===== config.mk =====
export PLATFORM = asap7
export DESIGN_NAME = stack_rd_rsp
export DESIGN_NICKNAME = d
export VERILOG_FILES = /design/src/rtl/stack_rd_rsp.sv
export SDC_FILE = /design/constraint.sdc
export NUM_CORES = 1
export LEC_CHECK = 0
export BUFFER_PORTS_ARGS = -buffer_cell BUFx4_ASAP7_75t_R
export CORE_ASPECT_RATIO = 1.5
export CORE_MARGIN = 1.5
export CORE_UTILIZATION = 28
export CORNER = TC
export CTS_CLUSTER_SIZE = 16
export DETAILED_ROUTE_END_ITERATION = 12
export PLACE_DENSITY = 0.47
export SLEW_MARGIN = 20
export SYNTH_ARGS = -nofsm -noshare
export SYNTH_HDL_FRONTEND = slang
export SYNTH_SLANG_ARGS = --single-unit

===== constraint.sdc =====
# times in ps, capacitances in fF
create_clock -name clk -period 200 [get_ports clk]
set_input_delay 30 -clock clk [delete_from_list [all_inputs] [get_ports clk]]
set_output_delay 30 -clock clk [all_outputs]
set_load 2 [all_outputs]

===== src/rtl/stack_rd_rsp.sv =====
// Read-response side of the LIFO stack controller: credit-gated pops, 1-cycle read capture, valid/ready return.
// Optional combinational bypass of an empty response buffer: define Q_STACK_RD_RSP_BYPASS_EN.
module stack_rd_rsp #(
  parameter int W     = 32,
  parameter int BUF_N = 2,
  parameter int CNT_W = $clog2(BUF_N + 1)
) (
  input  logic         clk,
  input  logic         rst,
  input  logic         i_pop_req,
  output logic         o_pop_gnt,
  input  logic         i_push,
  input  logic         i_empty,
  output logic         o_pop,
  input  logic [W-1:0] i_mem_rdata,
  output logic         o_rsp_valid,
  input  logic         i_rsp_ready,
  output logic [W-1:0] o_rsp_data,
  output logic         o_busy
);

  localparam int PTR_W = (BUF_N > 1) ? $clog2(BUF_N) : 1;
  localparam logic [PTR_W-1:0] PTR_LAST = PTR_W'(BUF_N - 1);
  localparam logic [CNT_W:0]   DEPTH    = (CNT_W + 1)'(BUF_N);

  logic             inflight_r;
  logic [PTR_W-1:0] rd_ptr_r;
  logic [PTR_W-1:0] wr_ptr_r;
  logic [CNT_W-1:0] occ_r;
  logic [W-1:0]     mem_r [BUF_N];

  logic             buf_nonempty;
  logic             deq;
  logic             buf_rd;
  logic             buf_wr;
  logic [CNT_W:0]   committed;

  function automatic logic [PTR_W-1:0] ptr_inc(input logic [PTR_W-1:0] p);
    return (p == PTR_LAST) ? '0 : p + PTR_W'(1);
  endfunction

  always_comb begin
    buf_nonempty = (occ_r != '0);
`ifdef Q_STACK_RD_RSP_BYPASS_EN
    // Returning read with an empty buffer is presented directly; it only
    // lands in the buffer if the consumer does not take it this cycle.
    o_rsp_valid = buf_nonempty | inflight_r;
    o_rsp_data  = buf_nonempty ? mem_r[rd_ptr_r] : i_mem_rdata;
    deq         = o_rsp_valid & i_rsp_ready;
    buf_rd      = deq & buf_nonempty;
    buf_wr      = inflight_r & ~(~buf_nonempty & i_rsp_ready);
`else
    o_rsp_valid = buf_nonempty;
    o_rsp_data  = mem_r[rd_ptr_r];
    deq         = o_rsp_valid & i_rsp_ready;
    buf_rd      = deq;
    buf_wr      = inflight_r;
`endif
    // Slots already owed (buffered + in flight) minus the one leaving now.
    committed = {1'b0, occ_r} + (CNT_W + 1)'(inflight_r) - (CNT_W + 1)'(deq);
    // Never pop the stack while in reset: the read would be discarded.
    o_pop     = ~rst & i_pop_req & ~i_empty & ~i_push & (committed < DEPTH);
    o_pop_gnt = o_pop;
    o_busy    = inflight_r | buf_nonempty;
  end

  always_ff @(posedge clk) begin
    if (rst) begin
      inflight_r <= 1'b0;
      rd_ptr_r   <= '0;
      wr_ptr_r   <= '0;
      occ_r      <= '0;
    end else begin
      inflight_r <= o_pop;
      if (buf_wr) wr_ptr_r <= ptr_inc(wr_ptr_r);
      if (buf_rd) rd_ptr_r <= ptr_inc(rd_ptr_r);
      occ_r <= occ_r + CNT_W'(buf_wr) - CNT_W'(buf_rd);
    end
  end

  always_ff @(posedge clk) begin
    if (buf_wr) mem_r[wr_ptr_r] <= i_mem_rdata;
  end

  a_no_overflow: assert property (@(posedge clk) disable iff (rst)
    (({1'b0, occ_r} + (CNT_W + 1)'(inflight_r)) <= DEPTH));

endmodule


# Yosys cells after proc, flatten, opt, wreduce, memory -nomap -nowiden
# Memories as Yosys holds them, arrays and structs flattened. A register that Yosys moved wholly into a read port is not among the register bits.
# Cells that the tools add are included.
classes:
  addsub: 6
  order_cmp: 1
  n_mux: 6
  bitwise: 9
  reduce_logical: 1
op_table:
  columns: ["op", "count"]
  rows:
  - ["$mux W1", 6]
  - ["$and A1 B1 Y1", 5]
  - ["$add A2 B1 Y3", 1]
  - ["$lt A3 B2 Y1 const B", 1]
  - ["$not A1 Y1", 3]
  - ["$sub A3 B1 Y3", 1]
  - ["$add A1 B1 Y1 const B", 2]
  - ["$add A2 B1 Y2", 1]
  - ["$reduce_bool A2 Y1", 1]
  - ["$sub A2 B1 Y2", 1]
  - ["$or A1 B1 Y1", 1]
totals:
  ff_bits: 5
  ramBits: 64
  output_inout_bits: 36
  elab_cells: 28
  n_memories: 1
memory_table:
  columns: ["name", "depth", "word_bits", "rd", "rd_clocked_by_memory_dff", "write_ports", "line_no", "text"]
  rows:
  - ["mem_r", 2, 32, 1, 1, 1, "30", "logic [W-1:0] mem_r [BUF_N];"]

# Depth between registers and ports, before layout
logic_depth:
  ltp_word: 5
  depth_mapped: 5

# Worst setup path before layout
# Ideal clock, no wire load.
synth_timing:
  path_kind: "register to output"
  from: "register occ_r[0]"
  to: "output o_pop_gnt"
  t_arrival_ps: 193.9
  required_ps: 170.0
  setup_slack_ps: -23.9
  stages_incl_launch_ff: 5
  n_path_buf: 1
  path_cell_list: "DFFHQNx1 OR2x2 AO22x1 AND4x1 BUFx2"
synth_via:
  elab_chain_len: 5
synth_lines:
  columns: ["item", "line_no", "text"]
  rows:
  - ["start: declaration", "29", "logic [CNT_W-1:0] occ_r;"]
  - ["start signal: assignment", "77", "occ_r <= occ_r + CNT_W'(buf_wr) - CNT_W'(buf_rd);"]
  - ["parallel branches: the longest is 2 deep, another holds $add A2 B1 Y3", null, null]
  - ["$sub A3 B1 Y3 (*)", "60", "committed = {1'b0, occ_r} + (CNT_W + 1)'(inflight_r) - (CNT_W + 1)'(deq);"]
  - ["$lt A3 B2 Y1 (*)", "62", "o_pop = ~rst & i_pop_req & ~i_empty & ~i_push & (committed < DEPTH);"]
  - ["$and A1 B1 Y1 (*)", "62", null]
  - ["end: declaration", "11", "output logic o_pop_gnt,"]
# Mark *: on every way between the ends.

==> impl_metrics.csv <==
group,metric,value,unit
run_status,status,"finished, violations left",
clocking,clkSinkCount,70,
setup_path,crit_family,"flip-flops",
global_routing,grt_usage,0.0478,
setup_path,cp.required,170,ps
timing,hold_viol,0,
clocking,cts_tree,"built",
global_routing,gr-total-overflow,0,
placed_design,pre_cts_ws,-3.30,ps
global_routing,grt_pass1_wl,1520,µm
timing,holdWs,9.95,ps
floorplanning,initial_core_util,0.284,
floorplanning,core,160,µm²
synth,yosysSeqAreaShare,0.450,
setup_path,path_cells,"BUFx10 -> NAND2x1 -> OA21x2 -> BUFx4",
global_routing,grt_max_degree,35,
timing,rsz0062_at_grt,"true",
setup_path,slowest_delay,67,ps
setup_path,cp_max_fo,34,
pwr,powerDensity,19500,nW/µm²
timing,drv_slew,0,
clocking,clockRootBuffer,"BUFx4",
placed_design,io_buffers,73,
timing,period_share,1.41,
setup_path,cp.arrival,252,ps
timing,fin_skew,3.58,ps
timing,worst_pin_slew,69.0,ps
placed_design,gp_congestion,0.491,
routing,drt-m2-wl,349,µm
synth,syn_avg_cell_area,0.120,µm²
pwr,fin_total_pwr,1.19,mW
clocking,numCtsBuffers,9,
cells_and_area,area_growth,34.8,%
floorplanning,rows,57,
floorplanning,die_h,18.6,µm
routing,drt_iter0_drc,56,
routing,m3WireLength,455,µm
routing,vias,3196,
routing,ant_nets,0,
routing,routedWlPerCell,1.52,µm
setup_path,cp.buffers_inverters,2,
pwr,ir_drop,5130,µV
routing,vias_per_cell,5.23,
routing,route.detailed.drc,0,
placed_design,hpwl,668,µm
cells_and_area,antennaDiodeCount,0,
clocking,max-clock-path-buffers,2,
clocking,clock_latency,62,ps
synth,synth_seq_cells,70,
timing,maxSlewHeadroom,0.784,
timing,setup_violations,38,
setup_path,cp_slowest_cell,"DFFHQNx2",
routing,first_pass_iters,3,
timing,totalNegativeSetupSlack,-2492,ps
timing,setup_ws,-81.7,ps
synth,ys_warn_count,1,
synth,syn-num-nets,417,
hold_path,hp-class,"in2reg",
synth,synthCells,379,
clocking,h-tree-depth,3,
synth,syn_area,45.3,µm²
routing,wl_m4,60,µm
global_routing,grt_pass1_vias,3306,
floorplanning,io_pins,74,
timing,fmax,3550,MHz
floorplanning,dieArea,249,µm²
run,cap_violations,0,
timing,fin_crit,282,ps
floorplanning,die_x,13.4,µm
cells_and_area,fin_nets,531,
setup_path,crit_type,"reg2out",
setup_path,crit_path_start_kind,"register",
run_status,violations,"setup timing",
routing,wirelength,926,µm
cells_and_area,layout-drive-gt1-share,0.378,
setup_path,endpoint_kind,"output pin",
pwr,p_leak,59.0,nW
clocking,clk_pin_slew,22,ps
synth,synth_cell_types,22,
cell usage in the layout (no fill, tap or decap):
master / count
BUFx4: 81
DFFHQNx1: 69
INVx1: 66
AO21x1: 66
NAND2x1: 35
OA21x2: 35
NOR2x1: 35
BUFx2: 35
AND3x1: 33
BUFx3: 12
BUFx6f: 7
BUFx10: 5
AND4x1: 2
AND2x2: 2
NAND2x2: 1
OR2x2: 1
AO22x2: 1
INVx2: 1
NOR2x2: 1
OAI21x1: 1
OA211x2: 1
AOI21x1: 1
XOR2x2: 1
OR4x1: 1
DFFHQNx2: 1
INVx3: 1
BUFx24: 1
BUFx4f: 1
worst paths after layout:
check | start | endpoint | slack [ps] | cells past startpoint
max | register | o_rsp_data[17] | -82 | 4
min | i_rsp_ready | register | 10 | 3
max reg2reg | buf_wr$_SDFF_PP0_ | mem_r[0][21]$_DFFE_PP_ | -0.8 | 4
min reg2reg | mem_r[0][25]$_DFFE_PP_ | mem_r[0][25]$_DFFE_PP_ | 69 | 2
per-layer routing:
metal / track usage / vias up / part of all wire
M7: 0 / - / 0
M6: 0 / 0 / 0
M5: 0.0269 / 0 / 0.066
M4: 0.0154 / 53 / 0.065
M3: 0.100 / 130 / 0.49
M2: 0.0902 / 1592 / 0.38
M1: - / 1421 / -
final cells by class:
class,count,area [µm²]
Sequential cell,70,20.4
Tap cell,114,3.32
Clock buffer,14,1.95
Timing Repair Buffer,128,12.5
Inverter,67,2.95
Multi-Input combinational cell,217,19.9
Clock inverter,1,0.0729
Fill cell,822,98.5
tightest hold or removal path: stages:
cell	delay (ps)
BUFx4	23
AOI21x1	12
OA21x2	24
report_power, final:
group | switching, mW | internal, mW | total (mW)
logic | 0.114 | 0.199 | 0.313
registers | 0.0392 | 0.506 | 0.545
clock network | 0.146 | 0.188 | 0.334
total | 0.299 | 0.893 | 1.19
stage by stage:
stage          area (µm²)   util  instances
3_5_place_dp         56.2  0.352        560
3_3_place_gp         56.2  0.352        560
5_1_grt              61.1  0.383        611
2_1_floorplan        45.4      -        379
6_report             61.1  0.383        611
4_1_cts              61.1  0.383        611
repair_timing:
item	CTS	global route
hold endpoints to repair	34	0
setup endpoints to repair	49	56
resized for setup	5	0
gates cloned	0	0
setup buffers	2	0
pin swaps	1	0
hold buffers	34	0
cell usage after synthesis, drive strengths merged:
cell | count | area (µm²)
DFFHQN | 70 | 20.4
INV | 67 | 2.95
AO21 | 66 | 5.77
NAND2 | 36 | 3.15
NOR2 | 36 | 3.21
OA21 | 35 | 3.57
AND3 | 33 | 2.89
BUF | 25 | 2.17
AND2 | 2 | 0.175
AND4 | 2 | 0.204
AO22 | 1 | 0.131
AOI21 | 1 | 0.117
OA211 | 1 | 0.117
OAI21 | 1 | 0.117
OR2 | 1 | 0.0875
OR4 | 1 | 0.102
XOR2 | 1 | 0.160
cell families after synthesis:
logic type             after synthesis  synth area share
buffers and inverters               92             0.113
XOR/XNOR                             1           0.00354
AND/OR/NAND/NOR                    111             0.216
flip-flops                          70             0.450
AO/OA/AOI/OAI                      105             0.217
registers in the layout, summed over array words and instances, names as in the netlist, named ones only:
name,cells
buf_wr,1
rd_ptr_r,1
occ_r,2
mem_r,64
wr_ptr_r,1
No activity file was read; power rests on OpenSTA's default activity.
